`config.mk`:
```
export PLATFORM = asap7
export DESIGN_NAME = dmem_arbiter_flat
export DESIGN_NICKNAME = d
export VERILOG_FILES = /design/src/rtl/dmem_arbiter_if.sv /design/src/rtl/dmem_arbiter.sv /design/src/flat_wrapper.sv
export SDC_FILE = /design/constraint.sdc
export NUM_CORES = 1
export LEC_CHECK = 0
export ABC_AREA = 1
export BUFFER_PORTS_ARGS = -buffer_cell BUFx2_ASAP7_75t_R
export CAP_MARGIN = 30
export CORE_UTILIZATION = 34
export CORNER = TC
export CTS_BUF_LIST = BUFx4_ASAP7_75t_R BUFx8_ASAP7_75t_R
export DETAILED_ROUTE_END_ITERATION = 12
export PLACE_DENSITY_LB_ADDON = 0.3
export SLEW_MARGIN = 0
export SYNTH_ARGS = -nofsm -noshare
export SYNTH_HDL_FRONTEND = slang
export SYNTH_SLANG_ARGS = --single-unit
```
`constraint.sdc`:
```
# times in ps, capacitances in fF
create_clock -name clk -period 280 [get_ports clk]
set_clock_uncertainty 20 [all_clocks]
set_input_delay 56 -clock clk [delete_from_list [all_inputs] [get_ports clk]]
set_output_delay 56 -clock clk [all_outputs]
set_load 1 [all_outputs]
```
`src/rtl/dmem_arbiter_if.sv`:
```
// Bus bundle between the two memory requesters, the arbiter and data_memory.
//
// Handshake: a requester raises req with we/addr/wdata and holds all four
// stable until it sees gnt=1 in the same cycle; the transaction is complete
// in that gnt cycle (no separate ready). Read data comes back exactly one
// cycle after the read gnt, qualified by rvalid; rdata is a straight copy of
// mem_rdata and means nothing without rvalid. m1_lock held on a granted m1
// access keeps m1 as sole owner until the first edge where m1_lock is low.
interface dmem_arbiter_if #(
  parameter int ADDR_W = 32,
  parameter int DATA_W = 32
);
  logic              m0_req;
  logic              m0_we;
  logic [ADDR_W-1:0] m0_addr;
  logic [DATA_W-1:0] m0_wdata;
  logic              m0_gnt;
  logic              m0_rvalid;
  logic [DATA_W-1:0] m0_rdata;

  logic              m1_req;
  logic              m1_we;
  logic [ADDR_W-1:0] m1_addr;
  logic [DATA_W-1:0] m1_wdata;
  logic              m1_lock;
  logic              m1_gnt;
  logic              m1_rvalid;
  logic [DATA_W-1:0] m1_rdata;

  logic              mem_en;
  logic              mem_we;
  logic [ADDR_W-1:0] mem_addr;
  logic [DATA_W-1:0] mem_wdata;
  logic [DATA_W-1:0] mem_rdata;

  // Arbiter side.
  modport slave (
    input  m0_req, m0_we, m0_addr, m0_wdata,
    output m0_gnt, m0_rvalid, m0_rdata,
    input  m1_req, m1_we, m1_addr, m1_wdata, m1_lock,
    output m1_gnt, m1_rvalid, m1_rdata,
    output mem_en, mem_we, mem_addr, mem_wdata,
    input  mem_rdata
  );

  // Environment side: the two requesters plus the memory.
  modport master (
    output m0_req, m0_we, m0_addr, m0_wdata,
    input  m0_gnt, m0_rvalid, m0_rdata,
    output m1_req, m1_we, m1_addr, m1_wdata, m1_lock,
    input  m1_gnt, m1_rvalid, m1_rdata,
    input  mem_en, mem_we, mem_addr, mem_wdata,
    output mem_rdata
  );
endinterface

```
`src/rtl/dmem_arbiter.sv`:
```
// Round-robin arbiter sharing the data memory port between the CPU
// load/store path (m0) and the DMA/debug loader (m1). One access per cycle,
// zero-cycle grant, one-cycle read return routed to the owning requester.
// m1 can lock the port for atomic sequences.
module dmem_arbiter #(
  parameter int ADDR_W = 32,
  parameter int DATA_W = 32
) (
  input  logic           clk,
  input  logic           rst,
  dmem_arbiter_if.slave  bus,
  output logic           state_dbg
);

  typedef enum logic {
    ARB    = 1'b0,
    LOCKED = 1'b1
  } state_e;

  state_e state;
  logic   last;      // port granted most recently (0 or 1)
  logic   rd_pend;   // a read was granted last cycle
  logic   rd_owner;  // which port that read belongs to
  logic   g0;
  logic   g1;

  assign state_dbg = state;

  // Grant decision: combinational from requests, state and last winner.
  always_comb begin
    g0 = 1'b0;
    g1 = 1'b0;
    if (!rst) begin
      if (state == LOCKED) begin
        g1 = bus.m1_req;
      end else if (bus.m0_req && bus.m1_req) begin
        // Tie: whoever was not served last wins.
        if (last) g0 = 1'b1;
        else      g1 = 1'b1;
      end else begin
        g0 = bus.m0_req;
        g1 = bus.m1_req;
      end
    end
  end

  // Output drive: grants, memory mux and read return.
  always_comb begin
    bus.m0_gnt    = g0;
    bus.m1_gnt    = g1;
    bus.mem_en    = g0 | g1;
    bus.mem_we    = 1'b0;
    bus.mem_addr  = {ADDR_W{1'b0}};
    bus.mem_wdata = {DATA_W{1'b0}};
    if (g0) begin
      bus.mem_we    = bus.m0_we;
      bus.mem_addr  = bus.m0_addr;
      bus.mem_wdata = bus.m0_wdata;
    end else if (g1) begin
      bus.mem_we    = bus.m1_we;
      bus.mem_addr  = bus.m1_addr;
      bus.mem_wdata = bus.m1_wdata;
    end
    // rd_pend/rd_owner are cleared asynchronously, so rvalid drops with rst.
    bus.m0_rvalid = rd_pend & ~rd_owner;
    bus.m1_rvalid = rd_pend &  rd_owner;
    bus.m0_rdata  = rst ? {DATA_W{1'b0}} : bus.mem_rdata;
    bus.m1_rdata  = rst ? {DATA_W{1'b0}} : bus.mem_rdata;
  end

  // Arbitration state, round-robin pointer and read-return tracking.
  always_ff @(posedge clk or posedge rst) begin
    if (rst) begin
      state    <= ARB;
      last     <= 1'b1;
      rd_pend  <= 1'b0;
      rd_owner <= 1'b0;
    end else begin
      if (g0 || g1) last <= g1;
      rd_pend <= (g0 && !bus.m0_we) || (g1 && !bus.m1_we);
      if ((g0 && !bus.m0_we) || (g1 && !bus.m1_we)) rd_owner <= g1;
      case (state)
        ARB:     if (g1 && bus.m1_lock) state <= LOCKED;
        LOCKED:  if (!bus.m1_lock)      state <= ARB;
        default: state <= ARB;
      endcase
    end
  end

endmodule

```
`src/flat_wrapper.sv`:
```
// flat-port wrapper written by rule: the top's interface ports become plain ports
module dmem_arbiter_flat 
#(
  parameter int ADDR_W = 32,
  parameter int DATA_W = 32
)
  (clk, rst, state_dbg, bus_m0_req, bus_m0_we, bus_m0_addr, bus_m0_wdata, bus_m0_gnt, bus_m0_rvalid, bus_m0_rdata, bus_m1_req, bus_m1_we, bus_m1_addr, bus_m1_wdata, bus_m1_lock, bus_m1_gnt, bus_m1_rvalid, bus_m1_rdata, bus_mem_en, bus_mem_we, bus_mem_addr, bus_mem_wdata, bus_mem_rdata);
  dmem_arbiter_if #(.ADDR_W(ADDR_W), .DATA_W(DATA_W)) bus_i ();
  input  logic clk;
  input  logic rst;
  output logic state_dbg;
  input wire logic [$bits(bus_i.m0_req)-1:0] bus_m0_req;
  input wire logic [$bits(bus_i.m0_we)-1:0] bus_m0_we;
  input wire logic [$bits(bus_i.m0_addr)-1:0] bus_m0_addr;
  input wire logic [$bits(bus_i.m0_wdata)-1:0] bus_m0_wdata;
  output wire logic [$bits(bus_i.m0_gnt)-1:0] bus_m0_gnt;
  output wire logic [$bits(bus_i.m0_rvalid)-1:0] bus_m0_rvalid;
  output wire logic [$bits(bus_i.m0_rdata)-1:0] bus_m0_rdata;
  input wire logic [$bits(bus_i.m1_req)-1:0] bus_m1_req;
  input wire logic [$bits(bus_i.m1_we)-1:0] bus_m1_we;
  input wire logic [$bits(bus_i.m1_addr)-1:0] bus_m1_addr;
  input wire logic [$bits(bus_i.m1_wdata)-1:0] bus_m1_wdata;
  input wire logic [$bits(bus_i.m1_lock)-1:0] bus_m1_lock;
  output wire logic [$bits(bus_i.m1_gnt)-1:0] bus_m1_gnt;
  output wire logic [$bits(bus_i.m1_rvalid)-1:0] bus_m1_rvalid;
  output wire logic [$bits(bus_i.m1_rdata)-1:0] bus_m1_rdata;
  output wire logic [$bits(bus_i.mem_en)-1:0] bus_mem_en;
  output wire logic [$bits(bus_i.mem_we)-1:0] bus_mem_we;
  output wire logic [$bits(bus_i.mem_addr)-1:0] bus_mem_addr;
  output wire logic [$bits(bus_i.mem_wdata)-1:0] bus_mem_wdata;
  input wire logic [$bits(bus_i.mem_rdata)-1:0] bus_mem_rdata;
  assign bus_i.m0_req = bus_m0_req;
  assign bus_i.m0_we = bus_m0_we;
  assign bus_i.m0_addr = bus_m0_addr;
  assign bus_i.m0_wdata = bus_m0_wdata;
  assign bus_m0_gnt = bus_i.m0_gnt;
  assign bus_m0_rvalid = bus_i.m0_rvalid;
  assign bus_m0_rdata = bus_i.m0_rdata;
  assign bus_i.m1_req = bus_m1_req;
  assign bus_i.m1_we = bus_m1_we;
  assign bus_i.m1_addr = bus_m1_addr;
  assign bus_i.m1_wdata = bus_m1_wdata;
  assign bus_i.m1_lock = bus_m1_lock;
  assign bus_m1_gnt = bus_i.m1_gnt;
  assign bus_m1_rvalid = bus_i.m1_rvalid;
  assign bus_m1_rdata = bus_i.m1_rdata;
  assign bus_mem_en = bus_i.mem_en;
  assign bus_mem_we = bus_i.mem_we;
  assign bus_mem_addr = bus_i.mem_addr;
  assign bus_mem_wdata = bus_i.mem_wdata;
  assign bus_i.mem_rdata = bus_mem_rdata;
  dmem_arbiter #(.ADDR_W(ADDR_W), .DATA_W(DATA_W)) u_core (.clk(clk), .rst(rst), .bus(bus_i), .state_dbg(state_dbg));
endmodule
```
# == Word-level counts from Yosys, hierarchy flattened ==
# Cells that the tools add are included.
# totals
in_bits,167
word_cells,35
register_bits,4
out_inout_bits,135
# op_classes
mux,18
bitwise,5
reduce_logical,8
# op_table
cell,n
32-bit two-way mux,5
1-bit two-way mux,12
1-bit logical AND,4
1-bit AND,2
1-bit logical NOT,2
1-bit logical OR,2
1-bit inverter,2
1-bit case mux with 2 select lines,1
1-bit bitwise OR,1

# == Logic depth before layout (Yosys ltp) ==
# Gate-level depths: netlist (run 1).
# depth
depth_word,7
mapped_depth,7
mapped_depth_nobuf,5

# == Least setup slack after synthesis (run 1) ==
# Ideal clock, no wire load.
# synth_path
path_type,register to output
start,"reg u_core.state, in the netlist u_core.state_dbg"
end,out bus_mem_wdata[10]
t_arrival_ps,218.2
path_slack_ps,-14.2
path_stages_with_launch,6
required_time_ps,204.0
path_cell_list,DFFASRHQNx1 NAND3x1 BUFx6f BUFx5 NAND3x2 OAI21x1
# synth_via
elab_chain_len,4
# synth_lines
element,line,text
from (decl),dmem_arbiter.sv:20,state_e state;
from (signal assigned),dmem_arbiter.sv:74,state <= ARB;
from (signal assigned),dmem_arbiter.sv:83,ARB: if (g1 && bus.m1_lock) state <= LOCKED;
from (signal assigned),dmem_arbiter.sv:84,LOCKED: if (!bus.m1_lock) state <= ARB;
1-bit two-way mux,dmem_arbiter.sv:34,if (state == LOCKED) begin
1-bit two-way mux,dmem_arbiter.sv:33,if (!rst) begin
32-bit two-way mux,dmem_arbiter.sv:59,end else if (g1) begin
32-bit two-way mux (*),dmem_arbiter.sv:55,if (g0) begin
to (decl),flat_wrapper.sv:30,output wire logic [$bits(bus_i.mem_wdata)-1:0] bus_mem_wdata;
# Mark *: on every way between the ends. The rest lies on a longest branch, timed or not.

# == Worst setup path after layout (run 1) ==
# layout_path
start,reg u_core.last
end,out bus_mem_addr[31]
# layout_via
elab_chain_len,6
# layout_lines
element,line,text
from (decl),dmem_arbiter.sv:21,logic last;
from (signal assigned),dmem_arbiter.sv:79,if (g0 || g1) last <= g1;
1-bit two-way mux,dmem_arbiter.sv:38,if (last) g0 = 1'b1;
1-bit two-way mux,dmem_arbiter.sv:36,end else if (bus.m0_req && bus.m1_req) begin
1-bit two-way mux,dmem_arbiter.sv:34,
1-bit two-way mux,dmem_arbiter.sv:33,
32-bit two-way mux,dmem_arbiter.sv:59,
32-bit two-way mux (*),dmem_arbiter.sv:55,
to (decl),flat_wrapper.sv:29,output wire logic [$bits(bus_i.mem_addr)-1:0] bus_mem_addr;
# Marks and branches as above.

==> out/summary.log, run 1 <==
[clock_network] H-tree depth 1
[outcome] violated checks setup timing
[route] number of routed nets with antenna violations 0
[synth] Area contributors post-synth NAND3x1_ASAP7_75t_R 27%, OAI21x1_ASAP7_75t_R 23%, NAND3x2_ASAP7_75t_R 9.3%, INVx1_ASAP7_75t_R 9.1%, BUFx2_ASAP7_75t_R 8.5%
[cells_and_area] fill count 569
[critical_path] category of cells accounting for the largest share of critical-path delay buffers and inverters
[global_route] pin count of the biggest net entering global routing 33
[place] post-place instance area 56.5 sq um
[sta] pin slew with the least headroom to its limit 71.3 ps
[global_route] first-pass GRT wire length 1990 um
[sta] max-slew headroom at the worst pin 0.777
[clock_network] TritonCTS clock tree done
[place] input/output buffers 301
[outcome] outcome complete, but fails checks
[critical_path] endpoint class of the critical path output pin
[synth] average cell area after synthesis 0.110 sq um
[power] power density over the cells 4900 nW/um^2
[clock_network] clock latency at the later pin of the worst-skew pair 44 ps
[cells_and_area] share of post-route cells with drive strength above 1 0.662
[floorplanning] horizontal extent of the die 12.1 um
[route] via-per-instance ratio 5.73
[synth] most common library cells after synthesis 72 x INVx1_ASAP7_75t_R, 67 x OAI21x1_ASAP7_75t_R, 57 x NAND3x1_ASAP7_75t_R, 40 x BUFx2_ASAP7_75t_R, 33 x AND2x2_ASAP7_75t_R
[global_route] Global Route Usage Sum 0.105
[sta] Slew Viols, Final 0
[clock_network] deepest clock path buffer count 2
[route] M3 Wirelength 546 um
[sta] Fin Setup TNS -3096 ps
[critical_path] startpoint type of the worst setup path flop
[synth] Primary FF master, synth DFFASRHQNx1_ASAP7_75t_R
[synth] Synth Cell Area 34.5 sq um
[worst_hold_path] class of the tightest hold or removal check input port to flop
[synth] most common cell in the synthesized netlist INVx1_ASAP7_75t_R
[critical_path] slowest library cell on the worst path DFFASRHQNx1_ASAP7_75t_R
[power] leakage power 63.8 nW
[synth] proportion of synthesized flip-flops having asynchronous set or reset 1.00
[critical_path] CP Cell Sequence BUFx3, AND2x4, NOR2x2, INVx5, BUFx12f, OAI21x1, BUFx3
[place] RePlAce Congestion 0.602
[job] number of violations of the max-capacitance limit 0
[route] number of optimization iterations in the first detailed-route pass 2
[critical_path] required arrival time at the worst endpoint 204 ps
[critical_path] R2R depth 7
[critical_path] startpoint of the most critical register-to-register path u_core.state_dbg$_DFF_PP0_
[critical_path] minimum setup slack among reg-to-reg paths 35 ps
[route] final WL 1290 um
[sta] time the worst path needs with I/O delays and setup 332 ps
[power] peak ir drop on the vdd network 1790 uV
[sta] Final WS setup -51.8 ps
[critical_path] Critical path buffers and inverters 4
[route] average detailed-routed wire length per instance 1.90 um
[route] drt first-iter violations 44
[cells_and_area] final antenna diode count 0
[floorplanning] count of standard-cell rows 36
[route] length of routed wiring on M2 426 um
[synth] area share of the leading cell type in the synthesized netlist 0.265
[critical_path] last element of the critical path bus_mem_addr[31]
[global_route] via count of the first global-routing pass 4086
[critical_path] crit path DAT 256 ps
[clock_network] number of hold buffers added after cts 0
[worst_hold_path] beginning of the worst hold path bus_m0_we
[floorplanning] area enclosed by the die boundary 146 sq um
[critical_path] Critical Setup Path Class flop to output pin
[synth] sequential fraction of the synthesis area 0.0440
[cells_and_area] Final nets 778
[sta] number of failing setup endpoints in the final timing report 68
[route] detailed-routed wire length on M4 194 um
[clock_network] TritonCTS buffer count 3
[route] post-detailed-route DRC marker count 0
[critical_path] CP Depth 7
[place] half-perimeter wire length of the detailed placement result 1100 um
[synth] number of library cell types mapped by synthesis 21
[clock_network] Clock Pin Slew Worst Setup and Hold Paths 10 ps
[synth] number of standard cells after synthesis 313
[floorplanning] Die Ht 12.1 um
[critical_path] largest driver fanout on the critical path 12
[floorplanning] Placeable Area 97.1 sq um
[critical_path] launch point of the worst path u_core.last$_DFFE_PP1P_
[sta] unrepaired setup endpoints after global routing yes
[critical_path] highest cell delay on the worst timing path 60 ps
[clock_network] CTS Root Buffer Type BUFx4_ASAP7_75t_R
[sta] achievable frequency 3010 MHz
[critical_path] worst reg2reg path endpoint u_core.rd_owner$_DFFE_PP0P_
[global_route] global route overflow 0
[critical_path] Top cell by count, worst path BUFx3_ASAP7_75t_R
[synth] library cell occupying the most area in the post-synthesis netlist NAND3x1_ASAP7_75t_R
[synth] number of warnings reported in the yosys synthesis log 1
[sta] share of the clock period used by the worst path 1.19
[floorplanning] number of top-level pins 302
[synth] number of storage elements in the synthesis netlist 4
[cells_and_area] final instance area 62.5 sq um
[cells_and_area] signed area change from the synthesized netlist to the final layout 81.2%
[clock_network] Sinks on Clock Net 4
[floorplanning] effective utilization at floorplan 0.355
[sta] endpoints failing hold 0
[route] total via count in the routed design 3899
-- kinds of logic after synthesis --
family / share of synthesized area
buffers and inverters: 0.256
and+or+nand+nor: 0.463
AOI/OAI and AO/OA: 0.236
DFF: 0.0440
other: 0.00127
-- layout make-up --
| cell class | instances | area (sq um) | share of cell area |
|---|---|---|---|
| Clock buffer | 3 | 0.306 | 0.00490 |
| Multi-Input combinational cell | 177 | 24.6 | 0.394 |
| Timing Repair Buffer | 346 | 30.3 | 0.486 |
| Inverter | 74 | 3.34 | 0.0535 |
| Tap cell | 72 | 2.10 | 0.0336 |
| Timing Repair inverter | 1 | 0.0875 | 0.00140 |
| Tie cell | 4 | 0.175 | 0.00280 |
| Sequential cell | 4 | 1.52 | 0.0243 |
-- routing by layer --
| layer | vias to the layer above | GRT usage | part of all wire |
|---|---|---|---|
| M1 | 1522 | - | - |
| M2 | 1865 | 0.205 | 0.33 |
| M3 | 374 | 0.191 | 0.42 |
| M4 | 138 | 0.0711 | 0.15 |
| M5 | 0 | 0.0516 | 0.097 |
| M6 | 0 | 0 | 0 |
| M7 | - | 0 | 0 |
-- cells in the final DEF (no fill, tap or decap) --
| cell type | instances |
|---|---|
| INVx5_ASAP7_75t_R | 1 |
| BUFx2_ASAP7_75t_R | 239 |
| NAND2x2_ASAP7_75t_R | 1 |
| NOR3x1_ASAP7_75t_R | 1 |
| OAI21x1_ASAP7_75t_R | 67 |
| BUFx24_ASAP7_75t_R | 1 |
| INVx1_ASAP7_75t_R | 71 |
| NOR2x1_ASAP7_75t_R | 2 |
| BUFx12f_ASAP7_75t_R | 15 |
| INVx2_ASAP7_75t_R | 1 |
| BUFx6f_ASAP7_75t_R | 10 |
| BUFx3_ASAP7_75t_R | 81 |
| AO21x1_ASAP7_75t_R | 1 |
| NOR2x2_ASAP7_75t_R | 1 |
| AND2x2_ASAP7_75t_R | 32 |
| DFFASRHQNx1_ASAP7_75t_R | 4 |
| BUFx4_ASAP7_75t_R | 3 |
| NAND3x2_ASAP7_75t_R | 14 |
| INVx4_ASAP7_75t_R | 1 |
| NAND3x1_ASAP7_75t_R | 54 |
| INVx3_ASAP7_75t_R | 1 |
| TIEHIx1_ASAP7_75t_R | 4 |
| AOI21x1_ASAP7_75t_R | 2 |
| AND2x4_ASAP7_75t_R | 2 |
-- power breakdown --
part | switching [mW] | internal, mW
registers | 0.00224 | 0.0165
clock network | 0.00659 | 0.0190
logic | 0.120 | 0.142
total | 0.129 | 0.177
-- sequential cells by signal, indices dropped and copies added, names as in the netlist --
name              cells
u_core.last           1
u_core.rd_owner       1
u_core.rd_pend        1
u_core.state_dbg      1
-- how the worst min path moves through the flow --
stage | end | slack (ps) | depth (start not counted)
2_1_floorplan | u_core.rd_pend$_DFF_PP0_ | 32 | 1
3_5_place_dp | u_core.rd_owner$_DFFE_PP0P_ | 45 | 1
5_1_grt | u_core.rd_pend$_DFF_PP0_ | 7 | 2
3_3_place_gp | u_core.rd_owner$_DFFE_PP0P_ | 44 | 1
6_report | u_core.rd_pend$_DFF_PP0_ | 7 | 2
4_1_cts | u_core.rd_pend$_DFF_PP0_ | 7 | 2
-- stage by stage --
| step | utilization | cells | total power [mW] | setup slack (ps) | hold slack, ps |
|---|---|---|---|---|---|
| after floorplan | - | 316 | 0.143 | -5.51 | 32.4 |
| after global placement | 0.582 | 659 | 0.236 | -11.7 | 44.5 |
| after detailed placement | 0.582 | 659 | 0.237 | -15.5 | 44.9 |
| after CTS | 0.636 | 679 | 0.304 | -47.1 | 7.32 |
| after global routing | 0.643 | 681 | 0.320 | -61.7 | 6.82 |
| final | 0.643 | 681 | 0.306 | -51.8 | 7.26 |
-- repair_timing --
action	in CTS	in global routing
setup endpoints to repair	68	68
pin swaps	4	23
gates resized for setup	100	16
setup buffers	8	4
cloned	10	0
Note: power is estimated with default switching activity, not from simulation.
==> run 2, diff against run 1 <==
--- a/config.mk
+++ b/config.mk
@@ -12,7 +12,7 @@
 export CORNER = TC
 export CTS_BUF_LIST = BUFx4_ASAP7_75t_R BUFx8_ASAP7_75t_R
 export DETAILED_ROUTE_END_ITERATION = 12
-export PLACE_DENSITY_LB_ADDON = 0.3
+export PLACE_DENSITY = 0.8
 export SLEW_MARGIN = 0
 export SYNTH_ARGS = -nofsm -noshare
 export SYNTH_HDL_FRONTEND = slang
==> constraint.sdc (replaced) <==
# times in ps, capacitances in fF
create_clock -name clk -period 280 [get_ports clk]
set_clock_uncertainty 20 [all_clocks]
set_input_delay 70 -clock clk [delete_from_list [all_inputs] [get_ports clk]]
set_output_delay 70 -clock clk [all_outputs]
set_load 1 [all_outputs]
==> out/summary.log, run 2 (synthesis gave the netlist of run 1 again) <==
[outcome] outcome complete, but fails checks [unchanged]
[outcome] violated checks setup timing [unchanged]
[sta] achievable frequency 2860 MHz [was 3010 MHz]
[route] drt first-iter violations 42 [was 44]
[clock_network] deepest clock path buffer count 2 [unchanged]
[sta] time the worst path needs with I/O delays and setup 349 ps [was 332 ps]
[sta] Final WS setup -69.1 ps [was -51.8 ps]
[global_route] Most Used Layer, Global Route M3 [was M2]
[critical_path] slowest library cell on the worst path DFFASRHQNx1_ASAP7_75t_R [unchanged]
[power] power density over the cells 4900 nW/um^2 [about the same]
[clock_network] H-tree depth 1 [unchanged]
[sta] max-slew headroom at the worst pin 0.828 [was 0.777]
[global_route] first-pass GRT wire length 2080 um [was 1990 um]
[power] internal power 0.173 mW [was 0.177 mW]
[power] Switching Fraction 0.433 [was 0.420]
[floorplanning] area enclosed by the die boundary 146 sq um [unchanged]
[worst_hold_path] class of the tightest hold or removal check input port to flop [unchanged]
[floorplanning] Die Ht 12.1 um [unchanged]
[route] average detailed-routed wire length per instance 2.00 um [was 1.90 um]
[global_route] via count of the first global-routing pass 4117 [was 4086]
[cells_and_area] fill count 478 [was 569]
[floorplanning] number of top-level pins 302 [unchanged]
[job] number of violations of the max-capacitance limit 0 [unchanged]
[power] leakage power 62.2 nW [was 63.8 nW]
[place] Cells after DPL 660 [was 659]
[cells_and_area] most common cell after layout, fill and taps aside BUFx2_ASAP7_75t_R [unchanged]
[route] final WL 1340 um [was 1290 um]
[route] total via count in the routed design 3911 [was 3899]
[route] number of routed nets with antenna violations 0 [unchanged]
[global_route] pin count of the biggest net entering global routing 37 [was 33]
[global_route] global route overflow 0 [unchanged]
[floorplanning] effective utilization at floorplan 0.355 [unchanged]
[power] Gate power share 0.854 [was 0.855]
[cells_and_area] Final nets 770 [was 778]
[global_route] Global Route Usage Sum 0.109 [was 0.105]
[clock_network] Sinks on Clock Net 4 [unchanged]
[sta] endpoints failing hold 0 [unchanged]
[critical_path] category of cells accounting for the largest share of critical-path delay buffers and inverters [unchanged]
[clock_network] TritonCTS buffer count 3 [unchanged]
[sta] Slew Viols, Final 0 [unchanged]
[sta] Fin Setup TNS -4157 ps [was -3096 ps]
[cells_and_area] Layout Cells excl Fill 673 [was 681]
[clock_network] number of hold buffers added after cts 0 [unchanged]
[cells_and_area] top library cells by usage in the layout, fill and taps aside 236 x BUFx2_ASAP7_75t_R, 76 x BUFx3_ASAP7_75t_R, 70 x INVx1_ASAP7_75t_R [was 239 x BUFx2_ASAP7_75t_R, 81 x BUFx3_ASAP7_75t_R, 71 x INVx1_ASAP7_75t_R]
[route] number of optimization iterations in the first detailed-route pass 4 [was 2]
[floorplanning] horizontal extent of the die 12.1 um [unchanged]
[critical_path] highest cell delay on the worst timing path 71 ps [was 60 ps]
[critical_path] endpoint class of the critical path output pin [unchanged]
[route] post-detailed-route DRC marker count 0 [unchanged]
[place] worst-case setup slack after placement -36.2 ps [was -15.5 ps]
[cells_and_area] share of post-route cells with drive strength above 1 0.671 [was 0.662]
[critical_path] largest driver fanout on the critical path 7 [was 12]
[cells_and_area] final antenna diode count 0 [unchanged]
[critical_path] Critical Setup Path Class flop to output pin [unchanged]
[critical_path] Critical path buffers and inverters 4 [unchanged]
[clock_network] clock latency at the later pin of the worst-skew pair 44 ps [about the same]
[power] share of power burned in the clock network 0.083 [was 0.084]
[clock_network] TritonCTS clock tree done [unchanged]
[cells_and_area] area taken by multi-input logic gates 25.5 sq um [was 24.6 sq um]
[critical_path] CP Cell Sequence INVx2, NAND3x2, BUFx6f, BUFx12f, NAND3x1, OAI21x1, BUFx2 [was BUFx3, AND2x4, NOR2x2, INVx5, BUFx12f, OAI21x1, BUFx3]
[critical_path] startpoint type of the worst setup path flop [unchanged]
[clock_network] Clock Pin Slew Worst Setup and Hold Paths 10 ps [about the same]
[cells_and_area] signed area change from the synthesized netlist to the final layout 80.7% [was 81.2%]
[global_route] GR Layer Usage M4 0.0747 [was 0.0711]
[place] half-perimeter wire length of the detailed placement result 1150 um [was 1100 um]
[route] via-per-instance ratio 5.81 [was 5.73]
[floorplanning] Placeable Area 97.1 sq um [unchanged]
[critical_path] minimum setup slack among reg-to-reg paths 32 ps [was 35 ps]
[critical_path] crit path DAT 259 ps [was 256 ps]
[critical_path] required arrival time at the worst endpoint 190 ps [was 204 ps]
[power] switching power 0.132 mW [was 0.129 mW]
[clock_network] CTS Root Buffer Type BUFx4_ASAP7_75t_R [unchanged]
[floorplanning] count of standard-cell rows 36 [unchanged]
[sta] unrepaired setup endpoints after global routing yes [unchanged]
[global_route] global-route track usage on M3 0.206 [was 0.191]
[power] power share of the sequential group 0.063 [was 0.061]
[cells_and_area] Storage cell area 1.52 sq um [unchanged]
[place] input/output buffers 301 [unchanged]
[sta] share of the clock period used by the worst path 1.25 [was 1.19]
[global_route] fraction of M2 tracks used by global routing 0.204 [was 0.205]
[place] RePlAce Congestion 0.630 [was 0.602]
[power] peak ir drop on the vdd network 1700 uV [was 1790 uV]
[sta] pin slew with the least headroom to its limit 55.1 ps [was 71.3 ps]
[sta] number of failing setup endpoints in the final timing report 68 [unchanged]
run 2: cell types whose count changed in the layout (fill, tap and decap cells not counted), sizes merged:
cell	change
BUF	-7
INV	-1
run 2: final timing paths:
path	from	end	cells after the start
worst max-delay path	u_core.last$_DFFE_PP1P_	bus_mem_wdata[15]	7
worst min-delay path	bus_m0_we	u_core.rd_pend$_DFF_PP0_	2
worst max register to register	u_core.state_dbg$_DFF_PP0_	u_core.state_dbg$_DFF_PP0_	7
worst min register to register	u_core.rd_owner$_DFFE_PP0P_	u_core.rd_owner$_DFFE_PP0P_	1
max in group asynchronous	rst	u_core.last$_DFFE_PP1P_	3
min in group asynchronous	rst	u_core.rd_owner$_DFFE_PP0P_	3
run 2: what timing repair did:
action                     CTS  global route
setup endpoints to repair  132           132
gates resized for setup    110             8
gates cloned                 5             0
pin swaps                    6             1
setup buffers                5             2
run 2: stage by stage:
stage | util | power (mW) | hold slack (ps) | area, sq um
5_1_grt | 0.641 | 0.318 | 23.1 | 62.3
3_5_place_dp | 0.583 | 0.241 | 40.5 | 56.6
2_1_floorplan | - | 0.146 | 37.9 | 34.9
4_1_cts | 0.639 | 0.305 | 21.6 | 62.1
3_3_place_gp | 0.583 | 0.238 | 39.8 | 56.6
6_report | 0.641 | 0.305 | 22.1 | 62.3
run 2: per-layer routing:
layer  wire length (um)  part of all wire
M7                    0                 0
M6                    0                 0
M5                  133             0.099
M4                  207              0.15
M3                  593              0.44
M2                  410              0.31
run 2: power groups by stage:
stage | logic (mW) | registers [mW] | clock network, mW
floorplan | 0.126 | 0.0195 | 0
global placement | 0.218 | 0.0197 | 0
detailed placement | 0.221 | 0.0197 | 0
CTS | 0.260 | 0.0193 | 0.0258
global route | 0.271 | 0.0196 | 0.0267
finish | 0.261 | 0.0194 | 0.0253
run 2: area by class of cell:
class                           instances  area share
Clock buffer                            3     0.00492
Inverter                               74      0.0538
Tie cell                                4     0.00281
Tap cell                               72      0.0337
Timing Repair Buffer                  339       0.471
Multi-Input combinational cell        177       0.410
Sequential cell                         4      0.0243
==> run 3, diff against run 2 <==
--- a/config.mk
+++ b/config.mk
@@ -6,8 +6,8 @@
 export NUM_CORES = 1
 export LEC_CHECK = 0
 export ABC_AREA = 1
-export BUFFER_PORTS_ARGS = -buffer_cell BUFx2_ASAP7_75t_R
-export CAP_MARGIN = 30
+export BUFFER_PORTS_ARGS = -buffer_cell BUFx3_ASAP7_75t_R
+export CAP_MARGIN = 0
 export CORE_UTILIZATION = 34
 export CORNER = TC
 export CTS_BUF_LIST = BUFx4_ASAP7_75t_R BUFx8_ASAP7_75t_R
==> out/summary.log, run 3 (synthesis gave the netlist of run 1 again) <==
[cells_and_area] signed area change from the synthesized netlist to the final layout 90.1% [was 80.7%]
[sta] worst hold slack 18.4 ps [was 22.1 ps]
[clock_network] H-tree depth 1 [unchanged]
[global_route] global route overflow 0 [unchanged]
[clock_network] clock latency at the later pin of the worst-skew pair 44 ps [about the same]
[floorplanning] effective utilization at floorplan 0.355 [unchanged]
[critical_path] Critical Setup Path Class flop to output pin [unchanged]
[route] via-per-instance ratio 5.81 [about the same]
[outcome] violated checks setup timing [unchanged]
[global_route] first-pass GRT wire length 2070 um [was 2080 um]
[floorplanning] number of top-level pins 302 [unchanged]
[global_route] pin count of the biggest net entering global routing 33 [was 37]
[job] number of violations of the max-capacitance limit 0 [unchanged]
[global_route] via count of the first global-routing pass 4131 [was 4117]
[critical_path] startpoint type of the worst setup path flop [unchanged]
[worst_hold_path] class of the tightest hold or removal check input port to flop [unchanged]
[sta] share of the clock period used by the worst path 1.23 [was 1.25]
[route] M3 Wirelength 584 um [was 593 um]
[clock_network] number of hold buffers added after cts 0 [unchanged]
[place] RePlAce Congestion 0.617 [was 0.630]
[route] total via count in the routed design 3936 [was 3911]
[critical_path] last element of the critical path bus_mem_addr[11] [was bus_mem_wdata[15]]
[clock_network] Clock Pin Slew Worst Setup and Hold Paths 10 ps [about the same]
[clock_network] deepest clock path buffer count 2 [unchanged]
[place] input/output buffers 301 [unchanged]
[clock_network] Sinks on Clock Net 4 [unchanged]
[clock_network] TritonCTS buffer count 3 [unchanged]
[floorplanning] area enclosed by the die boundary 146 sq um [unchanged]
[cells_and_area] final core occ 0.675 [was 0.641]
[critical_path] worst reg2reg path endpoint u_core.state_dbg$_DFF_PP0_ [unchanged]
[cells_and_area] share of post-route cells with drive strength above 1 0.665 [was 0.671]
[power] peak ir drop on the vdd network 2050 uV [was 1700 uV]
[cells_and_area] Layout Cells excl Fill 678 [was 673]
[sta] achievable frequency 2890 MHz [was 2860 MHz]
[power] leakage power 71.9 nW [was 62.2 nW]
[critical_path] required arrival time at the worst endpoint 190 ps [about the same]
[critical_path] endpoint class of the critical path output pin [unchanged]
[outcome] outcome complete, but fails checks [unchanged]
[cells_and_area] final antenna diode count 0 [unchanged]
[floorplanning] count of standard-cell rows 36 [unchanged]
[sta] number of failing setup endpoints in the final timing report 68 [unchanged]
[global_route] Global Route Usage Sum 0.110 [was 0.109]
[sta] endpoints failing hold 0 [unchanged]
[floorplanning] Placeable Area 97.1 sq um [unchanged]
[clock_network] CTS Root Buffer Type BUFx4_ASAP7_75t_R [unchanged]
[critical_path] largest driver fanout on the critical path 13 [was 7]
[sta] max-slew headroom at the worst pin 0.868 [was 0.828]
[place] half-perimeter wire length of the detailed placement result 1150 um [about the same]
[floorplanning] Die Ht 12.1 um [unchanged]
[critical_path] minimum setup slack among reg-to-reg paths 18 ps [was 32 ps]
[route] detailed-routed wire length on M4 216 um [was 207 um]
[cells_and_area] area taken by multi-input logic gates 24.5 sq um [was 25.5 sq um]
[route] post-detailed-route DRC marker count 0 [unchanged]
[route] number of optimization iterations in the first detailed-route pass 4 [unchanged]
[place] Cells after DPL 653 [was 660]
[cells_and_area] Final nets 775 [was 770]
[route] number of routed nets with antenna violations 0 [unchanged]
[critical_path] startpoint of the most critical register-to-register path u_core.state_dbg$_DFF_PP0_ [unchanged]
[route] drt first-iter violations 68 [was 42]
[route] length of routed wiring on M2 429 um [was 410 um]
[sta] Final WS setup -65.6 ps [was -69.1 ps]
[sta] pin slew with the least headroom to its limit 42.3 ps [was 55.1 ps]
[sta] unrepaired setup endpoints after global routing yes [unchanged]
[cells_and_area] fill count 524 [was 478]
[critical_path] R2R depth 8 [was 7]
[critical_path] crit path DAT 256 ps [was 259 ps]
[power] overall power of the completed layout 0.325 mW [was 0.305 mW]
[route] final WL 1370 um [was 1340 um]
[sta] time the worst path needs with I/O delays and setup 346 ps [was 349 ps]
[sta] Slew Viols, Final 0 [unchanged]
[cells_and_area] most common cell after layout, fill and taps aside BUFx3_ASAP7_75t_R [was BUFx2_ASAP7_75t_R]
[power] power density over the cells 4960 nW/um^2 [was 4900 nW/um^2]
[cells_and_area] Storage cell area 1.52 sq um [unchanged]
[clock_network] TritonCTS clock tree done [unchanged]
[route] average detailed-routed wire length per instance 2.02 um [was 2.00 um]
[floorplanning] horizontal extent of the die 12.1 um [unchanged]
[critical_path] launch point of the worst path u_core.state_dbg$_DFF_PP0_ [was u_core.last$_DFFE_PP1P_]
[place] worst-case setup slack after placement -35.5 ps [was -36.2 ps]
[cells_and_area] top library cells by usage in the layout, fill and taps aside 316 x BUFx3_ASAP7_75t_R, 68 x INVx1_ASAP7_75t_R, 67 x OAI21x1_ASAP7_75t_R [was 236 x BUFx2_ASAP7_75t_R, 76 x BUFx3_ASAP7_75t_R, 70 x INVx1_ASAP7_75t_R]
==> run 3: cell count changes in the layout (fill, tap and decap cells not counted), sizes merged <==
cell | before | now
BUF | 342 | 346
INV | 74 | 75
==> run 3: how the worst min path moves through the flow <==
| stage | from | to | cells past startpoint |
|---|---|---|---|
| detailed placement | u_core.rd_owner$_DFFE_PP0P_ | u_core.rd_owner$_DFFE_PP0P_ | 1 |
| floorplan | u_core.last$_DFFE_PP1P_ | u_core.last$_DFFE_PP1P_ | 1 |
| finish | bus_m0_we | u_core.rd_pend$_DFF_PP0_ | 2 |
| global route | bus_m0_we | u_core.rd_pend$_DFF_PP0_ | 2 |
| global placement | u_core.rd_owner$_DFFE_PP0P_ | u_core.rd_owner$_DFFE_PP0P_ | 1 |
| CTS | bus_m0_we | u_core.rd_pend$_DFF_PP0_ | 2 |
==> run 3: layout make-up <==
cell class	count	area share
Inverter	74	0.0516
Sequential cell	4	0.0231
Tie cell	4	0.00267
Multi-Input combinational cell	177	0.374
Timing Repair inverter	1	0.00134
Clock buffer	3	0.00467
Tap cell	72	0.0320
Timing Repair Buffer	343	0.510
==> run 3: per-stage QoR <==
step | setup TNS, ps | cell area (sq um)
floorplan | -539 | 34.9
global placement | -2171 | 60.3
detailed placement | -2362 | 60.3
CTS | -4272 | 64.7
global route | -4869 | 65.5
finish | -4224 | 65.5
==> run 3: report_power, final <==
group	internal (mW)	switching, mW	total (mW)
Sequential	0.0165	0.00274	0.0193
Combinational	0.160	0.120	0.280
Clock	0.0190	0.00628	0.0253
==> run 3: worst max-delay path, cell delays in order, from the launching register on <==
cell and delay (ps):
DFFASRHQNx1_ASAP7_75t_R 65, BUFx3_ASAP7_75t_R 28, NAND3x2_ASAP7_75t_R 16, NOR2x2_ASAP7_75t_R 23, INVx5_ASAP7_75t_R 20, BUFx12f_ASAP7_75t_R 25, OAI21x1_ASAP7_75t_R 11, BUFx3_ASAP7_75t_R 20
==> run 3: timing repair <==
item / 4_1_cts / 5_1_grt
cloned: 12 / 1
pin swaps: 17 / 14
gates resized for setup: 41 / 8
endpoints found under the setup margin: 132 / 68
setup buffers: 8 / 2
==> run 3: layer usage <==
| metal | vias up | global-route usage | share of wire |
|---|---|---|---|
| M7 | - | 0 | 0 |
| M6 | 0 | 0 | 0 |
| M5 | 0 | 0.0556 | 0.10 |
| M4 | 153 | 0.0801 | 0.16 |
| M3 | 391 | 0.201 | 0.43 |
| M2 | 1875 | 0.207 | 0.31 |
| M1 | 1517 | - | - |
